<file path="src/rtl/demux_dispatcher_if.sv">
// Handshake bundle: one producer stream in, NUM_OUT consumer channels out.
// slave = dispatcher side, master = producer/consumer side.
interface demux_dispatcher_if #(
  parameter int WIDTH   = 8,
  parameter int NUM_OUT = 2
);
  logic               in_valid;
  logic               in_ready;
  logic [WIDTH-1:0]   in_data;
  logic [NUM_OUT-1:0] out_valid;
  logic [NUM_OUT-1:0] out_ready;
  logic [WIDTH-1:0]   out_data;

  modport slave (
    input  in_valid, in_data, out_ready,
    output in_ready, out_valid, out_data
  );

  modport master (
    output in_valid, in_data, out_ready,
    input  in_ready, out_valid, out_data
  );
endinterface

</file>
<file path="src/rtl/demux_dispatcher.sv">
// Round-robin 1-to-N dispatcher with a one-entry hold register.
// Optional stall retarget enabled by macro DEMUX_TIMEOUT_EN.
module demux_dispatcher #(
  parameter int WIDTH   = 8,
  parameter int NUM_OUT = 2,
  parameter int SEL_W   = 1,
  parameter int TIMEOUT = 15
) (
  input  logic                 clk,
  input  logic                 rst,
  demux_dispatcher_if.slave    bus,
  output logic [SEL_W-1:0]     cur_sel,
  output logic [15:0]          tx_count
);

  typedef enum logic {
    IDLE,
    HOLD
  } state_t;

  state_t             state;
  state_t             state_nxt;
  logic [WIDTH-1:0]   hold_q;
  logic [NUM_OUT-1:0] sel_oh;
  logic [SEL_W-1:0]   sel_inc;
  logic               deliver;
  logic               accept;
  logic               retarget;

  // Decode pointer to a channel mask and compute its wrapped successor
  always_comb begin
    sel_oh  = NUM_OUT'(1) << cur_sel;
    sel_inc = (cur_sel == SEL_W'(NUM_OUT - 1)) ? '0 : cur_sel + 1'b1;
  end

  // Next state and handshake outputs
  always_comb begin
    state_nxt     = state;
    bus.in_ready  = 1'b0;
    bus.out_valid = '0;
    deliver       = 1'b0;
    unique case (state)
      IDLE: begin
        bus.in_ready = 1'b1;
        if (bus.in_valid) state_nxt = HOLD;
      end
      HOLD: begin
        bus.out_valid = sel_oh;
        deliver       = |(bus.out_ready & sel_oh);
        bus.in_ready  = deliver;
        if (deliver && !bus.in_valid) state_nxt = IDLE;
      end
      default: state_nxt = IDLE;
    endcase
  end

  assign accept       = bus.in_valid & bus.in_ready;
  assign bus.out_data = hold_q;

`ifdef DEMUX_TIMEOUT_EN
  localparam int CW = $clog2(TIMEOUT + 1);

  logic [CW-1:0] stall_q;

  assign retarget = (state == HOLD) && !deliver &&
                    (stall_q == CW'(TIMEOUT - 1));

  // Stall counter, cleared outside HOLD, on delivery and on retarget
  always_ff @(posedge clk) begin
    if (rst)
      stall_q <= '0;
    else if (state != HOLD || deliver || retarget)
      stall_q <= '0;
    else
      stall_q <= stall_q + 1'b1;
  end
`else
  assign retarget = 1'b0;
`endif

  // State register
  always_ff @(posedge clk) begin
    if (rst) state <= IDLE;
    else     state <= state_nxt;
  end

  // Hold register captures only on an accepted handshake
  always_ff @(posedge clk) begin
    if (rst)         hold_q <= '0;
    else if (accept) hold_q <= bus.in_data;
  end

  // Pointer advances on delivery or retarget; count only deliveries
  always_ff @(posedge clk) begin
    if (rst) begin
      cur_sel  <= '0;
      tx_count <= '0;
    end else if (deliver) begin
      cur_sel  <= sel_inc;
      tx_count <= tx_count + 16'd1;
    end else if (retarget) begin
      cur_sel  <= sel_inc;
    end
  end

endmodule

</file>
<file path="src/flat_wrapper.sv">
// flat-port wrapper written by rule: the top's interface ports become plain ports
module demux_dispatcher_flat 
#(
  parameter int WIDTH   = 8,
  parameter int NUM_OUT = 2,
  parameter int SEL_W   = 1,
  parameter int TIMEOUT = 15
)
  (clk, rst, cur_sel, tx_count, bus_in_valid, bus_in_data, bus_out_ready, bus_in_ready, bus_out_valid, bus_out_data);
  demux_dispatcher_if #(.WIDTH(WIDTH), .NUM_OUT(NUM_OUT)) bus_i ();
  input  logic clk;
  input  logic rst;
  output logic [SEL_W-1:0] cur_sel;
  output logic [15:0] tx_count;
  input wire logic [$bits(bus_i.in_valid)-1:0] bus_in_valid;
  input wire logic [$bits(bus_i.in_data)-1:0] bus_in_data;
  input wire logic [$bits(bus_i.out_ready)-1:0] bus_out_ready;
  output wire logic [$bits(bus_i.in_ready)-1:0] bus_in_ready;
  output wire logic [$bits(bus_i.out_valid)-1:0] bus_out_valid;
  output wire logic [$bits(bus_i.out_data)-1:0] bus_out_data;
  assign bus_i.in_valid = bus_in_valid;
  assign bus_i.in_data = bus_in_data;
  assign bus_i.out_ready = bus_out_ready;
  assign bus_in_ready = bus_i.in_ready;
  assign bus_out_valid = bus_i.out_valid;
  assign bus_out_data = bus_i.out_data;
  demux_dispatcher #(.WIDTH(WIDTH), .NUM_OUT(NUM_OUT), .SEL_W(SEL_W), .TIMEOUT(TIMEOUT)) u_core (.clk(clk), .rst(rst), .bus(bus_i), .cur_sel(cur_sel), .tx_count(tx_count));
endmodule
</file>
<file path="config.mk">
export PLATFORM = asap7
export DESIGN_NAME = demux_dispatcher_flat
export DESIGN_NICKNAME = d
export VERILOG_FILES = /design/src/rtl/demux_dispatcher_if.sv /design/src/rtl/demux_dispatcher.sv /design/src/flat_wrapper.sv
export SDC_FILE = /design/constraint.sdc
export NUM_CORES = 1
export LEC_CHECK = 0
export BUFFER_PORTS_ARGS = -buffer_cell BUFx2_ASAP7_75t_R
export CAP_MARGIN = 20
export CELL_PAD_IN_SITES_DETAIL_PLACEMENT = 1
export CELL_PAD_IN_SITES_GLOBAL_PLACEMENT = 2
export CORE_UTILIZATION = 32
export CORNER = BC
export CTS_CLUSTER_DIAMETER = 5
export CTS_CLUSTER_SIZE = 25
export DETAILED_ROUTE_END_ITERATION = 8
export GPL_TIMING_DRIVEN = 1
export PLACE_DENSITY_LB_ADDON = 0.05
export SLEW_MARGIN = 10
export SYNTH_ARGS = -nofsm -noshare
export SYNTH_HDL_FRONTEND = slang
export SYNTH_SLANG_ARGS = --single-unit
</file>
<file path="constraint.sdc">
# times in ps, capacitances in fF
create_clock -name clk -period 258 [get_ports clk]
set_clock_uncertainty 15 [all_clocks]
set_input_delay 38.7 -clock clk [delete_from_list [all_inputs] [get_ports clk]]
set_output_delay 38.7 -clock clk [all_outputs]
set_load 1 [all_outputs]
</file>
<file path="asap7_excerpts/config.mk">
# From asap7/config.mk (excerpt)
# The design's config.mk overrides what is set with ?=.
export DONT_USE_CELLS          = *x1p*_ASAP7* *xp*_ASAP7*
export DONT_USE_CELLS          += SDF* ICG*
export MIN_ROUTING_LAYER       ?= M2
export MIN_CLK_ROUTING_LAYER   ?= M4
export MAX_ROUTING_LAYER       ?= M7
</file>
<file path="asap7_excerpts/tech.lef">
# From asap7/lef/asap7_tech_1x_201209.lef (excerpt)
LAYER M1
  TYPE ROUTING ;
  DIRECTION VERTICAL ;
  PITCH 0.036 ;
  WIDTH 0.018 ;
END M1
LAYER M2
  TYPE ROUTING ;
  DIRECTION HORIZONTAL ;
  WIDTH 0.018 ;
  PITCH 0.045 0.036 ;
END M2
LAYER M3
  TYPE ROUTING ;
  DIRECTION VERTICAL ;
  PITCH 0.036 ;
  WIDTH 0.018 ;
END M3
LAYER M4
  TYPE ROUTING ;
  DIRECTION HORIZONTAL ;
  PITCH 0.048 ;
  WIDTH 0.024 ;
END M4
LAYER M5
  TYPE ROUTING ;
  DIRECTION VERTICAL ;
  PITCH 0.048 ;
  WIDTH 0.024 ;
END M5
LAYER M6
  TYPE ROUTING ;
  DIRECTION HORIZONTAL ;
  PITCH 0.064 ;
  WIDTH 0.032 ;
END M6
LAYER M7
  TYPE ROUTING ;
  DIRECTION VERTICAL ;
  PITCH 0.064 ;
  WIDTH 0.032 ;
  TYPE ROUTING ;
  DIRECTION VERTICAL ;
END M7
# From asap7/lef/asap7sc7p5t_28_R_1x_220121a.lef (excerpt)
SITE asap7sc7p5t
  CLASS CORE ;
  SIZE 0.054 BY 0.270 ;
END asap7sc7p5t
</file>
<file path="asap7_excerpts/setRC.tcl">
# From asap7/setRC.tcl (excerpt)
# Resistance in kohm and capacitance in fF, per um of wire. Final timing uses extracted values instead.
set_layer_rc -layer M2 -resistance 4.62311E-02 -capacitance 1.84542E-01
set_layer_rc -layer M3 -resistance 3.63251E-02 -capacitance 1.53955E-01
set_layer_rc -layer M4 -resistance 2.03083E-02 -capacitance 1.89434E-01
set_layer_rc -layer M5 -resistance 1.93005E-02 -capacitance 1.71593E-01
set_layer_rc -layer M6 -resistance 1.18619E-02 -capacitance 1.76146E-01
set_layer_rc -layer M7 -resistance 1.25311E-02 -capacitance 1.47030E-01
set_wire_rc -signal -resistance 3.23151E-02 -capacitance 1.73323E-01
set_wire_rc -clock -resistance 5.13971E-02 -capacitance 1.44549E-01
</file>
<file path="asap7_excerpts/cells.lib">
/* Excerpt of the cell library that the flow read, with its values unchanged. Cells: for some kinds
   of gate, the type with the most total area after synthesis (run 1). It also covers part of the
   worst setup path after layout (run 1). Delay tables are given for some arcs of that path. The
   other tables are samples, cut to their first index points. All files have the units and
   conditions of the first. Other cells, attributes and tables are omitted. */
/* asap7/lib/NLDM/asap7sc7p5t_INVBUF_RVT_FF_nldm_220122.lib.gz */
library (asap7sc7p5t_INVBUF_RVT_FF_nldm_211120) {
  delay_model : table_lookup;
  capacitive_load_unit (1,ff);
  leakage_power_unit : "1pW";
  time_unit : "1ps";
  voltage_unit : "1V";
  nom_temperature : 0;
  nom_voltage : 0.77;
  operating_conditions (PVT_0P77V_0C) {
    process : 1;
    temperature : 0;
    voltage : 0.77;
  }
  lu_table_template (delay_template_7x7_x1) {
    variable_1 : input_net_transition;
    variable_2 : total_output_net_capacitance;
  }
  cell (BUFx2_ASAP7_75t_R) {
    area : 0.0729;
    pin (Y) {
      direction : output;
      function : "A";
      timing () {
        related_pin : "A";
        timing_sense : positive_unate;
        timing_type : combinational;
        cell_fall (delay_template_7x7_x1) {
          index_1 ("5, 10, 20, 40, 80, 160, 320");
          index_2 ("1.44, 2.88, 5.76, 11.52, 23.04, 46.08, 92.16");
          values ( \
            "13.3951, 15.6055, 19.421, 26.363, 39.8217, 66.6058, 120.096", \
            "15.033, 17.2451, 21.0313, 27.9712, 41.4448, 68.2199, 121.71", \
            "18.1586, 20.3794, 24.1683, 31.066, 44.5322, 71.325, 124.821", \
            "22.9131, 25.2633, 29.1814, 36.1697, 49.6531, 76.4239, 129.922", \
            "29.5341, 32.0679, 36.0939, 43.2757, 56.7233, 83.4518, 136.725", \
            "38.7051, 41.5085, 45.8997, 53.2235, 66.7106, 93.3994, 146.873", \
            "51.8613, 55.0698, 59.9474, 67.7138, 81.4166, 108.192, 161.789" \
          );
        }
      }
    }
    pin (A) {
      direction : input;
      capacitance : 0.577042;
    }
  }
  cell (INVx1_ASAP7_75t_R) {
    area : 0.04374;
    leakage_power () {
      value : 32.6162;
    }
    pin (Y) {
      direction : output;
      function : "!A";
    }
    pin (A) {
      direction : input;
      capacitance : 0.683716;
    }
  }
}
/* asap7/lib/NLDM/asap7sc7p5t_OA_RVT_FF_nldm_211120.lib.gz */
library (asap7sc7p5t_OA_RVT_FF_nldm_211120) {
  power_lut_template (power_template_7x7_x1) {
    variable_1 : input_transition_time;
    variable_2 : total_output_net_capacitance;
  }
  cell (OA211x2_ASAP7_75t_R) {
    area : 0.11664;
    leakage_power () {
      value : 109.87;
    }
    pin (Y) {
      direction : output;
      function : "(A1 * B * C) + (A2 * B * C)";
      internal_power () {
        related_pin : "C";
        when : "(!A1 * A2 * B)";
        rise_power (power_template_7x7_x1) {
          index_1 ("5, 10, 20");
          index_2 ("1.44, 2.88, 5.76");
          values ( \
            "0.241871, 0.248194, 0.257926", \
            "0.239628, 0.245737, 0.255553", \
            "0.236844, 0.242005, 0.245015" \
          );
        }
      }
    }
    pin (A1) {
      direction : input;
      capacitance : 0.541166;
    }
    pin (A2) {
      direction : input;
      capacitance : 0.570419;
    }
    pin (B) {
      direction : input;
      capacitance : 0.437017;
    }
    pin (C) {
      direction : input;
      capacitance : 0.447261;
    }
  }
}
/* asap7/lib/NLDM/asap7sc7p5t_SIMPLE_RVT_FF_nldm_211120.lib.gz */
library (asap7sc7p5t_SIMPLE_RVT_FF_nldm_250407) {
  lu_table_template (delay_template_7x7) {
    variable_1 : input_net_transition;
    variable_2 : total_output_net_capacitance;
  }
  cell (NAND2x1_ASAP7_75t_R) {
    area : 0.08748;
    cell_leakage_power : 73.0228;
    leakage_power () {
      value : 73.0228;
    }
    pin (Y) {
      direction : output;
      function : "(!A) + (!B)";
      timing () {
        related_pin : "A";
        timing_sense : negative_unate;
        timing_type : combinational;
        cell_rise (delay_template_7x7) {
          index_1 ("5, 10, 20, 40, 80, 160, 320");
          index_2 ("0.72, 1.44, 2.88, 5.76, 11.52, 23.04, 46.08");
          values ( \
            "7.75494, 9.7572, 13.6493, 21.2951, 36.4812, 66.7706, 127.311", \
            "9.39398, 11.4082, 15.3268, 23.0008, 38.2052, 68.507, 129.047", \
            "12.2943, 14.6909, 18.764, 26.4519, 41.6977, 72.0438, 132.584", \
            "16.4925, 19.5726, 24.8797, 33.49, 48.736, 79.0879, 139.679", \
            "22.6271, 26.6672, 33.6571, 44.9163, 62.784, 93.2773, 153.858", \
            "31.9254, 37.2873, 46.4897, 61.2265, 84.8613, 121.191, 182.38", \
            "47.13, 54.009, 65.6682, 85.2453, 116.418, 164.373, 238.201" \
          );
        }
      }
    }
    pin (A) {
      direction : input;
      capacitance : 1.07898;
    }
    pin (B) {
      direction : input;
      capacitance : 1.08055;
    }
  }
  cell (OR3x1_ASAP7_75t_R) {
    area : 0.08748;
    cell_leakage_power : 72.8067;
    leakage_power () {
      value : 72.8067;
    }
    pin (Y) {
      direction : output;
      function : "(A) + (B) + (C)";
    }
    pin (A) {
      direction : input;
      capacitance : 0.653695;
    }
    pin (B) {
      direction : input;
      capacitance : 0.613187;
    }
    pin (C) {
      direction : input;
      capacitance : 0.646268;
    }
  }
}
/* asap7/lib/NLDM/asap7sc7p5t_SEQ_RVT_FF_nldm_220123.lib */
library (asap7sc7p5t_SEQ_RVT_FF_nldm_220123) {
  power_lut_template (passive_power_template_7x1) {
    variable_1 : input_transition_time;
  }
  cell (DFFHQNx1_ASAP7_75t_R) {
    area : 0.2916;
    leakage_power () {
      value : 150.698;
    }
    pin (QN) {
      direction : output;
      function : "IQN";
    }
    pin (CLK) {
      direction : input;
      capacitance : 0.52201;
      internal_power () {
        when : "(!D * !QN)";
        fall_power (passive_power_template_7x1) {
          index_1 ("5, 10, 20");
          values ( \
            "0.729938, 0.724046, 0.718802" \
          );
        }
      }
    }
    pin (D) {
      direction : input;
      capacitance : 0.62135;
    }
    ff (IQN,IQNN) {
      clocked_on : "CLK";
      next_state : "!D";
    }
  }
}
</file>
Word-level counts from Yosys, hierarchy flattened
Cells that the tools add are included.
{"block": "classes", "addsub": 2, "n_shift": 1, "n_mux": 8, "bitwise_logic": 3, "reduce_logical": 3}
{"operator": "adder 16 x 1 -> 16 bit (second input constant)", "n": 1}
{"operator": "two-way mux 1 bit", "n": 5}
{"operator": "one-hot mux 1 bit (2 select lines)", "n": 2}
{"operator": "AND 2 bit", "n": 1}
{"operator": "two-way mux 2 bit", "n": 1}
{"operator": "OR reduction 2 bit", "n": 1}
{"operator": "left shift 1 x 1 -> 2 bit (first input constant)", "n": 1}
{"operator": "adder 1 bit (second input constant)", "n": 1}
{"operator": "AND 1 bit", "n": 1}
{"operator": "logical AND 1 bit", "n": 1}
{"operator": "zero test 1 bit", "n": 1}
{"operator": "inverter 1 bit", "n": 1}
{"block": "totals", "ff_bits": 26, "input_bits": 13, "out_inout_bits": 28, "elab_cells": 21}

Longest topological paths before layout
Gate-level depths: netlist (run 1).
{"block": "logic_depth", "word_depth": 6, "mapped_depth": 7, "ltp_nobuf": 5}

Worst setup path before layout (run 1)
No wires, ideal clock.
{"block": "synth_path", "kind": "register -> register", "from": "register u_core.cur_sel", "to": "register u_core.tx_count[15]", "setup_time_ps": 15.2, "t_arrival_ps": 166.3, "t_required_ps": 227.8, "slack_ps": 61.5, "stages_incl_launch_ff": 8, "path_buffers": 2, "period_less_slack_ps": 196.5, "cell_sequence": "DFFHQNx1 NAND2x1 OA21x2 BUFx3 OR3x1 BUFx3 OR3x1 AND3x2"}
{"block": "synth_via", "elab_chain_len": 4}
{"element": "start, declared", "line": "demux_dispatcher.sv:12", "text": "output logic [SEL_W-1:0] cur_sel,"}
{"element": "start signal, assigned", "line": "demux_dispatcher.sv:99", "text": "cur_sel <= sel_inc;"}
{"element": "start signal, assigned", "line": "demux_dispatcher.sv:102", "text": "cur_sel <= sel_inc;"}
{"element": "left shift 1 x 1 -> 2 bit", "line": "demux_dispatcher.sv:32", "text": "sel_oh = NUM_OUT'(1) << cur_sel;"}
{"element": "AND 2 bit", "line": "demux_dispatcher.sv:49", "text": "deliver = |(bus.out_ready & sel_oh);"}
{"element": "OR reduction 2 bit", "line": "demux_dispatcher.sv:49"}
{"element": "two-way mux 1 bit", "line": "demux_dispatcher.sv:42", "text": "unique case (state)"}
{"element": "end signal, assigned", "line": "demux_dispatcher.sv:100", "text": "tx_count <= tx_count + 16'd1;"}
{"element": "end, declared", "line": "demux_dispatcher.sv:13", "text": "output logic [15:0] tx_count"}
Every way passes these cells.
A chain may end at the register's enable or synchronous reset.

Final worst setup path (run 1)
{"block": "layout_path", "from": "register u_core.cur_sel", "to": "output bus_in_ready"}
{"block": "layout_via", "elab_chain_len": 4}
{"element": "left shift 1 x 1 -> 2 bit", "line": "demux_dispatcher.sv:32"}
{"element": "AND 2 bit", "line": "demux_dispatcher.sv:49"}
{"element": "OR reduction 2 bit", "line": "demux_dispatcher.sv:49"}
{"element": "one-hot mux 1 bit (2 select lines)", "line": "demux_dispatcher.sv:42"}
{"element": "end, declared", "line": "flat_wrapper.sv:18", "text": "output wire logic [$bits(bus_i.in_ready)-1:0] bus_in_ready;"}
Every way passes these cells.

Cells and area after synthesis (run 1), for the excerpt's cell types
{"lib_cell": "DFFHQNx1", "n": 26, "total_area_um2": 7.582}
{"lib_cell": "OA211x2", "n": 12, "total_area_um2": 1.400}
{"lib_cell": "NAND2x1", "n": 15, "total_area_um2": 1.312}
{"lib_cell": "INVx1", "n": 29, "total_area_um2": 1.268}
{"lib_cell": "OR3x1", "n": 11, "total_area_um2": 0.962}
{"lib_cell": "BUFx2", "n": 3, "total_area_um2": 0.219}
{"lib_cell": "types not in the excerpt (18)", "n": 47, "total_area_um2": 4.913}
{"lib_cell": "total", "n": 143, "total_area_um2": 17.656}

Cell delays on the worst setup path of the routed design (run 1)
Extracted parasitics: loads include the wires, and delays are computed at the effective capacitance, not at the whole load.
{"block": "layout_launch", "kind": "register -> output", "launch_clk_at_ps": 38.1}
{"lib_cell": "DFFHQNx1", "arc": "CLK->QN", "edge_in_out": "rise->fall", "wire_delay_in_ps": 0.0, "input_slew_ps": 34.2, "load_cap_fF": 5.05, "cell_delay_ps": 55.1, "out_arrival_ps": 93.2}
{"lib_cell": "NAND2x1", "arc": "A->Y", "edge_in_out": "fall->rise", "wire_delay_in_ps": 0.3, "input_slew_ps": 36.6, "load_cap_fF": 1.54, "cell_delay_ps": 19.1, "out_arrival_ps": 112.6}
{"lib_cell": "OA21x2", "arc": "B->Y", "edge_in_out": "rise->rise", "wire_delay_in_ps": 0.1, "input_slew_ps": 20.7, "load_cap_fF": 8.82, "cell_delay_ps": 29.7, "out_arrival_ps": 142.4}
{"lib_cell": "NAND2x1", "arc": "B->Y", "edge_in_out": "rise->fall", "wire_delay_in_ps": 0.4, "input_slew_ps": 32.0, "load_cap_fF": 1.82, "cell_delay_ps": 12.5, "out_arrival_ps": 155.3}
{"lib_cell": "BUFx2", "arc": "A->Y", "edge_in_out": "fall->fall", "wire_delay_in_ps": 0.1, "input_slew_ps": 16.7, "load_cap_fF": 1.17, "cell_delay_ps": 16.7, "out_arrival_ps": 172.1}
{"block": "layout_capture", "t_arrival_ps": 172.3, "t_required_ps": 204.3, "slack_ps": 32.0}

==> flow_summary_export.csv, run 1 <==
group,metric,value,unit
placement,dpl-instance-area,21.5,um^2
final_layout,final_util,40.7,%
routing,vias_per_cell,5.60,
routing,route.m4.wl,20,um
clocking,cts_setup_buffers,0,
synth,synthArstFlopShare,0,%
synth,synth.most_common_cell,"INVx1",
placement,dp_hpwl,276,um
synth,netlist.top_cell.by_area,"DFFHQNx1",
worst_setup_path,reg2reg_setup_slack,42,ps
job,maxCapViolations,0,
routing,m2_length,154,um
clocking,clockRootBuffer,"BUFx2",
worst_setup_path,cp_max_fo,11,
worst_setup_path,critPathCaptureType,"output port",
worst_setup_path,crit_top_cell,"NAND2x1",
status,status,"finished clean",
worst_setup_path,startpoint_type,"register",
worst_setup_path,reg2reg_to,"u_core.bus.out_data[6]",
power,power.density,12100,nW/um^2
clocking,clk_pin_slew,34,ps
worst_setup_path,slowest_stage,"DFFHQNx1",
worst_setup_path,slowest_delay,55,ps
sta,fin_crit_sh,87.6,%
placement,portBuffers,40,
worst_setup_path,path_cells,"NAND2x1 > OA21x2 > NAND2x1 > BUFx2",
grt,overflow,0,
routing,vias,1321,
clocking,hold_buffers,2,
power,share_comb_of_total_power,13.5,%
worst_setup_path,crit_required,204,ps
worst_hold_path,hold_depth,2,
worst_setup_path,crit_family,"flip-flops",
final_layout,antenna_cells,0,
grt,grt_pass1_vias,1365,
clocking,clockBufferDepth,2,
synth,synth_fa_ha_area_share,0,%
sta,relSlewSlack,63.9,%
sta,tightestPinTransition,115,ps
final_layout,layout.nets,196,
worst_setup_path,r2r_cells,4,
synth,synth_common_cells,"INVx1 (29), DFFHQNx1 (26), NAND2x1 (15), OA211x2 (12), OR3x1 (11)",
sta,tns,0,ps
worst_hold_path,min_from,"bus_in_data[2]",
power,swShare,26.8,%
synth,synth_top_flop_cell,"DFFHQNx1",
synth,ys_ff_latch,26,
floorplanning,rows,27,
synth,synthSimpleGateAreaFrac,27.3,%
floorplanning,core,53.9,um^2
sta,hold_violations,0,
clocking,cts_tree,"done",
worst_hold_path,min_to,"u_core.bus.out_data[2]",
clocking,h-tree-depth,1,
synth,ys_top_cells_by_area,"DFFHQNx1 (43%), OA211x2 (7.9%), NAND2x1 (7.4%)",
clocking,cts_buffers,3,
synth,ys_warn_count,1,
synth,synth_top_area_share,42.9,%
routing,ant_nets,0,
synth,synthesis.instances,143,
power,leakagePower,12.8,nW
power,seqPwrFrac,61.2,%
grt,grt_max_degree,25,
synth,ys_seq_area_share,42.9,%
synth,syn_area,17.7,um^2
floorplanning,dieArea,88.9,um^2
clocking,clock-sinks,26,
floorplanning,ioPinCount,41,
synth,avgSynthCellArea,0.123,um^2
worst_setup_path,arrival,172,ps
grt,grt.total_usage,5.20,%
worst_setup_path,critical_path_class,"register to output port",
clocking,cts_resized,0,
final_layout,drive_gt1_share,39.6,%
synth,syn-num-nets,156,
routing,wl,359,um
power,ir_worst_vdd,2.47,mV
power,p_clk_share,25.3,%
synth,synth_compound_area_share,16.7,%
floorplanning,die_y,9.43,um
floorplanning,die_w,9.43,um
sta,min_period,226,ps
synth,synth_xor_area_share,1.90,%
synth,synth_comb_area_leader,"simple AND/OR/NAND/NOR gates",
grt,grt_pass1_wl,592,um
placement,place_congestion,0.511,
clocking,clock_latency,38,ps
final_layout,fillers,360,
sta,setup_viol,0,
final_layout,syn2layout_area_growth,24.4,%
worst_setup_path,reg2reg_from,"u_core.cur_sel",
routing,drt_pass1_iterations,3,
floorplanning,start_util,32.7,%
worst_setup_path,crit_buf_inv,1,
worst_hold_path,hold_path_class,"primary input to register",
routing,wl_per_cell,1.52,um
synth,synthDistinctLibCells,24,
routing,m3WireLength,167,um
power,p_int,0.000194,W
routing,drc,0,
sta,timing.fmax,4430,MHz
sta,rsz0062_at_grt,"false",
sta,drv_slew,0,
power,p_switching,0.0000710,W
final_layout,final_area,22.0,um^2
routing,drt_iter0_drc,19,
registers in the layout, summed over array words and instances, names as in the netlist:
| signal | cells |
|---|---|
| u_core.state | 1 |
| u_core.tx_count | 16 |
| u_core.cur_sel | 1 |
| u_core.bus.out_data | 8 |
through the flow:
stage | cells | power (W) | hold WS (ps) | setup slack [ps]
global route | 236 | 0.000273 | 0.808 | 24.0
global placement | 230 | 0.000203 | 32.8 | 46.2
floorplan | 143 | 0.000192 | 18.4 | 61.5
detailed placement | 230 | 0.000203 | 33.8 | 40.5
finish | 236 | 0.000265 | 3.17 | 32.0
CTS | 236 | 0.000268 | 2.09 | 30.6
layer usage:
metal  vias up  global-route usage [%]  part of all wire, %
M1         542                       -                    -
M2         684                    11.1                   43
M3          69                    10.4                   47
M4          26                    1.96                  5.6
M5           0                    1.70                  4.5
M6           0                       0                    0
M7           -                       0                    0
layout by cell type (no fill, tap or decap), types with 2 or more instances in the layout:
| cell type | count |
|---|---|
| NAND2x1 | 15 |
| OA211x2 | 12 |
| INVx1 | 29 |
| AND3x1 | 8 |
| OAI21x1 | 9 |
| AND3x2 | 2 |
| OR3x1 | 11 |
| OA21x2 | 2 |
| DFFHQNx1 | 26 |
| OR3x4 | 2 |
| OR4x1 | 5 |
| BUFx2 | 45 |
| NOR2x1 | 2 |
| AND2x2 | 3 |
| AO21x1 | 2 |
power by group through the flow:
stage | Sequential [W] | Combinational [W] | Clock, W
global route | 0.000163 | 0.0000380 | 0.0000726
CTS | 0.000162 | 0.0000363 | 0.0000692
finish | 0.000162 | 0.0000357 | 0.0000672
global placement | 0.000168 | 0.0000345 | 0
detailed placement | 0.000168 | 0.0000353 | 0
floorplan | 0.000167 | 0.0000247 | 0
worst register-to-register path, delay by kind of cell, from the launching register on:
| kind | cells | stage delay, ps |
|---|---|---|
| AO/OA/AOI/OAI | 3 | 120 |
| flip-flops | 1 | 55 |
| AND/OR/NAND/NOR | 1 | 19 |
cell families after synthesis:
| logic type | after synthesis |
|---|---|
| buffers and inverters | 37 |
| flip-flops | 26 |
| XOR/XNOR | 2 |
| AND/OR/NAND/NOR | 52 |
| AO/OA/AOI/OAI | 26 |
layout make-up:
class	instances	area, um^2	share of cell area (%)
tap	54	1.57	7.17
inverter	29	1.27	5.78
clock buffer	3	0.219	0.996
clock inverter	1	0.0729	0.332
sequential	26	7.58	34.5
timing repair buffer	43	3.15	14.3
multi-input combinational	80	8.09	36.9
worst max-delay path by stage:
stage,start,endpoint,depth (start not counted)
2_1_floorplan,u_core.cur_sel,u_core.tx_count[15],7
3_3_place_gp,u_core.cur_sel,u_core.bus.out_data[0],5
3_5_place_dp,u_core.cur_sel,u_core.bus.out_data[5],5
4_1_cts,u_core.cur_sel,bus_in_ready,4
5_1_grt,u_core.cur_sel,bus_in_ready,4
6_report,u_core.cur_sel,bus_in_ready,4
No activity file was read; power rests on OpenSTA's default activity.
==> run 2: changes to the inputs <==
Clock period 258 ps to 210 ps, I/O delays scaled along.
==> flow_summary_export.csv, run 2 (synthesis gave the netlist of run 1 again) <==
group,metric,value,unit
placement,dp_cells,240,
floorplanning,rows,27,
worst_setup_path,critical_path_class,"register to output port",
clocking,cts_tree,"done",
clocking,clock_latency,37,ps
final_layout,final_util,44.2,%
routing,drt_pass1_iterations,2,
worst_setup_path,crit_required,164,ps
sta,hold_violations,0,
clocking,clk_pin_slew,32,ps
final_layout,instances_no_fill,257,
placement,place_congestion,0.500,
worst_setup_path,startpoint_type,"register",
grt,overflow,0,
routing,drc,0,
worst_setup_path,critPathCaptureType,"output port",
worst_hold_path,hold_path_class,"primary input to register",
routing,vias_per_cell,5.30,
final_layout,final_common_cell,"BUFx2",
worst_setup_path,path_cells,"NAND2x1 > OA21x2 > NAND2x1 > BUFx2",
floorplanning,die_y,9.43,um
routing,m3WireLength,174,um
status,status,"finished clean",
final_layout,antenna_cells,0,
grt,grt_pass1_vias,1416,
sta,drv_slew,0,
grt,grt_max_degree,25,
sta,tightestPinTransition,41.1,ps
final_layout,syn2layout_area_growth,34.9,%
floorplanning,ioPinCount,41,
clocking,clockRootBuffer,"BUFx2",
worst_setup_path,r2r_cells,6,
routing,wl_per_cell,1.43,um
routing,drt_iter0_drc,21,
grt,grt.total_usage,5.25,%
final_layout,drive_gt1_share,45.8,%
final_layout,layout.nets,217,
placement,dp_hpwl,282,um
worst_hold_path,hold_depth,4,
worst_hold_path,min_from,"bus_in_valid",
power,leakagePower,15.0,nW
final_layout,largest_reg_flops,16,
sta,relSlewSlack,87.2,%
clocking,cts_buffers,3,
floorplanning,core,53.9,um^2
worst_setup_path,slowest_delay,47,ps
worst_setup_path,reg2reg_to,"u_core.tx_count[12]",
worst_setup_path,cp_max_fo,5,
sta,min_period,198,ps
sta,setup_viol,0,
floorplanning,start_util,32.7,%
grt,grt_pass1_wl,605,um
sta,tns,0,ps
final_layout,top_register,"u_core.tx_count",
clocking,h-tree-depth,1,
clocking,clock-sinks,26,
worst_setup_path,slowest_stage,"DFFHQNx1",
sta,rsz0062_at_grt,"false",
floorplanning,dieArea,88.9,um^2
floorplanning,die_w,9.43,um
clocking,clockBufferDepth,2,
power,power.density,14300,nW/um^2
worst_setup_path,reg2reg_setup_slack,16,ps
job,maxCapViolations,0,
clocking,cts_resized,0,
routing,vias,1363,
final_layout,layout_common_cells,"BUFx2 (54), INVx1 (29), DFFHQNx1 (26)",
routing,m2_length,154,um
placement,portBuffers,40,
worst_setup_path,reg2reg_from,"u_core.cur_sel",
worst_setup_path,arrival,151,ps
routing,route.m4.wl,20,um
worst_hold_path,min_to,"u_core.state",
sta,fin_crit_sh,94.1,%
power,ir_worst_vdd,2.87,mV
routing,ant_nets,0,
worst_setup_path,crit_top_cell,"NAND2x1",
sta,timing.fmax,5060,MHz
routing,wl,368,um
run 2: cell count changes in the layout (fill, tap and decap cells not counted), sizes merged:
cell	before	now
BUF	46	68
INV	30	29
run 2: metrics by stage:
stage | hold WS [ps] | power, W | setup WS (ps) | instance area, um^2
floorplan | 11.2 | 0.000236 | 13.5 | 17.7
global placement | 27.5 | 0.000252 | 18.1 | 22.5
detailed placement | 27.5 | 0.000253 | 16.3 | 22.5
CTS | 1.71 | 0.000342 | 0.407 | 23.6
global route | 1.60 | 0.000351 | 4.81 | 23.8
finish | 2.73 | 0.000341 | 12.5 | 23.8
run 2: area by class of cell:
cell class / instances / area [um^2]
multi-input combinational: 80 / 8.09
clock buffer: 4 / 0.335
fill: 386 / 30.1
inverter: 29 / 1.27
timing repair buffer: 64 / 4.97
sequential: 26 / 7.58
tap: 54 / 1.57
run 2: worst max path at each step:
stage	startpoint	endpoint	slack [ps]	depth (start not counted)
floorplan	u_core.cur_sel	u_core.tx_count[15]	14	7
global placement	u_core.tx_count[1]	u_core.tx_count[14]	18	5
detailed placement	u_core.tx_count[1]	u_core.tx_count[14]	16	5
CTS	u_core.cur_sel	bus_in_ready	0.4	4
global route	u_core.cur_sel	bus_in_ready	5	4
finish	u_core.cur_sel	bus_in_ready	12	4
run 2: what timing repair did:
action / CTS / global route
endpoints found under the hold margin: 10 / 0
hold buffers: 11 / 0
setup endpoints to repair: 0 / 1
setup buffers: 0 / 2
run 2: per-layer routing:
| layer | GRT usage (%) | share of wire, % |
|---|---|---|
| M4 | 1.63 | 5.4 |
| M2 | 10.8 | 42 |
| M5 | 1.95 | 4.9 |
| M7 | 0 | 0 |
| M3 | 11.0 | 47 |
| M6 | 0 | 0 |
run 2: power breakdown:
part / total, W / switching (W) / internal (W)
clock network: 0.0000893 / 0.0000582 / 0.0000311
logic: 0.0000537 / 0.0000241 / 0.0000296
registers: 0.000198 / 0.00000471 / 0.000193
total: 0.000341 / 0.0000870 / 0.000254
run 2: critical path, delay by kind of cell, from the launching register on:
| family | cells | cell delay [ps] |
|---|---|---|
| compound gates | 1 | 23 |
| buf+inv | 1 | 16 |
| simple gates | 2 | 27 |
| flops | 1 | 47 |
==> run 3: changes to the inputs <==
Settings changed: RECOVER_POWER set to 25, SETUP_SLACK_MARGIN set to 10.0.
==> flow_summary_export.csv, run 3 (synthesis gave the netlist of run 1 again) <==
group,metric,value,unit
routing,wl_per_cell,1.44,um
power,p_switching,0.0000868,W
sta,drv_slew,0,
worst_setup_path,startpoint_type,"register",
routing,m2_length,154,um
sta,tns,0,ps
routing,route.m4.wl,20,um
power,leakagePower,15.0,nW
floorplanning,rows,27,
floorplanning,ioPinCount,41,
power,swShare,25.5,%
worst_setup_path,r2r_cells,5,
clocking,cts_tree,"done",
power,share_comb_of_total_power,15.8,%
worst_setup_path,critPathLaunch,"u_core.tx_count[1]",
routing,ant_nets,0,
sta,tightestPinTransition,41.2,ps
routing,vias,1361,
routing,drt_iter0_drc,13,
clocking,clk_pin_slew,32,ps
worst_setup_path,crit_required,225,ps
final_layout,layout_common_cells,"BUFx2 (54), INVx1 (29), DFFHQNx1 (26)",
grt,grt.total_usage,5.30,%
placement,place_congestion,0.500,
final_layout,top_register,"u_core.tx_count",
floorplanning,core,53.9,um^2
sta,min_period,194,ps
routing,drc,0,
final_layout,final_common_cell,"BUFx2",
power,power.density,14300,nW/um^2
floorplanning,die_y,9.43,um
placement,portBuffers,40,
power,seqPwrFrac,58.1,%
routing,m3WireLength,175,um
power,p_clk_share,26.1,%
final_layout,fillers,383,
clocking,clockBufferDepth,2,
grt,grt_max_degree,25,
final_layout,drive_gt1_share,45.5,%
floorplanning,start_util,32.7,%
sta,hold_violations,0,
worst_setup_path,cp_max_fo,5,
job,maxCapViolations,0,
floorplanning,dieArea,88.9,um^2
grt,grt_pass1_wl,612,um
worst_hold_path,hold_path_class,"primary input to register",
worst_setup_path,critPathCaptureType,"register",
sta,setup_viol,0,
sta,timing.fmax,5170,MHz
final_layout,layout.nets,216,
worst_setup_path,crit_end,"u_core.tx_count[14]",
worst_setup_path,arrival,208,ps
routing,vias_per_cell,5.32,
sta,fin_crit_sh,92.2,%
clocking,cts_buffers,3,
placement,dp_hpwl,282,um
sta,relSlewSlack,87.1,%
clocking,clock_latency,37,ps
routing,wl,368,um
power,finalPower,0.000341,W
clocking,clock-sinks,26,
grt,grt_pass1_vias,1425,
worst_setup_path,reg2reg_to,"u_core.tx_count[14]",
power,p_int,0.000254,W
sta,rsz0062_at_grt,"true",
routing,drt_pass1_iterations,2,
final_layout,largest_reg_flops,16,
clocking,h-tree-depth,1,
clocking,clockRootBuffer,"BUFx2",
worst_setup_path,critical_path_class,"register to register",
final_layout,antenna_cells,0,
final_layout,syn2layout_area_growth,34.9,%
grt,overflow,0,
status,status,"finished clean",
worst_setup_path,reg2reg_setup_slack,16,ps
floorplanning,die_w,9.43,um
worst_setup_path,reg2reg_from,"u_core.tx_count[1]",
power,ir_worst_vdd,2.79,mV
-- run 3: repair_timing --
item	in CTS	in global routing
pin swaps	0	2
gates resized for setup	0	2
gates cloned	0	0
hold buffers	11	0
endpoints found under the setup margin	1	6
endpoints found under the hold margin	10	0
setup buffers	1	0
-- run 3: layout make-up --
type / instances / area (um^2) / area share (%)
flip-flops and latches: 26 / 7.58 / 31.8
well taps: 54 / 1.57 / 6.61
inverters: 29 / 1.27 / 5.32
multi-input cells: 80 / 8.09 / 34.0
clock buffers: 4 / 0.335 / 1.41
repair buffers: 63 / 4.97 / 20.9
-- run 3: how the worst min path moves through the flow --
stage                             from            to  slack [ps]  depth (start not counted)
after CTS                 bus_in_valid  u_core.state           2                          4
after detailed placement           rst  u_core.state          27                          2
after global routing      bus_in_valid  u_core.state           2                          4
after floorplan                    rst  u_core.state          11                          1
final                     bus_in_valid  u_core.state           3                          4
after global placement             rst  u_core.state          28                          2
-- run 3: metrics by stage --
step	setup slack, ps	util [%]	hold WS (ps)	instance area, um^2	cells
after global routing	9.22	44.2	1.60	23.8	256
after CTS	10.8	44.0	1.71	23.7	256
after detailed placement	16.3	41.7	27.5	22.5	240
after global placement	18.1	41.7	27.5	22.5	240
final	16.4	44.2	3.06	23.8	256
after floorplan	13.5	-	11.2	17.7	143
-- run 3: power by group through the flow --
stage               clock network, W  logic [W]  registers, W
floorplan                          0  0.0000304      0.000205
global placement                   0  0.0000471      0.000205
detailed placement                 0  0.0000476      0.000205
CTS                        0.0000920  0.0000536      0.000198
global route               0.0000965  0.0000564      0.000199
finish                     0.0000889  0.0000537      0.000198
-- run 3: worst max-delay path, stage by stage (launching register included) --
cell and delay (ps):
DFFHQNx1 51, OR3x1 27, OR3x1 24, OR3x4 37, OAI21x1 11, AND3x2 20
-- run 3: metal layers --
metal  track usage (%)  part of all wire, %  vias to the layer above
M7                   0                    0                        -
M6                   0                    0                        0
M5                1.95                  4.9                        0
M4                1.72                  5.4                       26
M3                10.9                   48                       56
M2                11.0                   42                      696
M1                   -                    -                      583
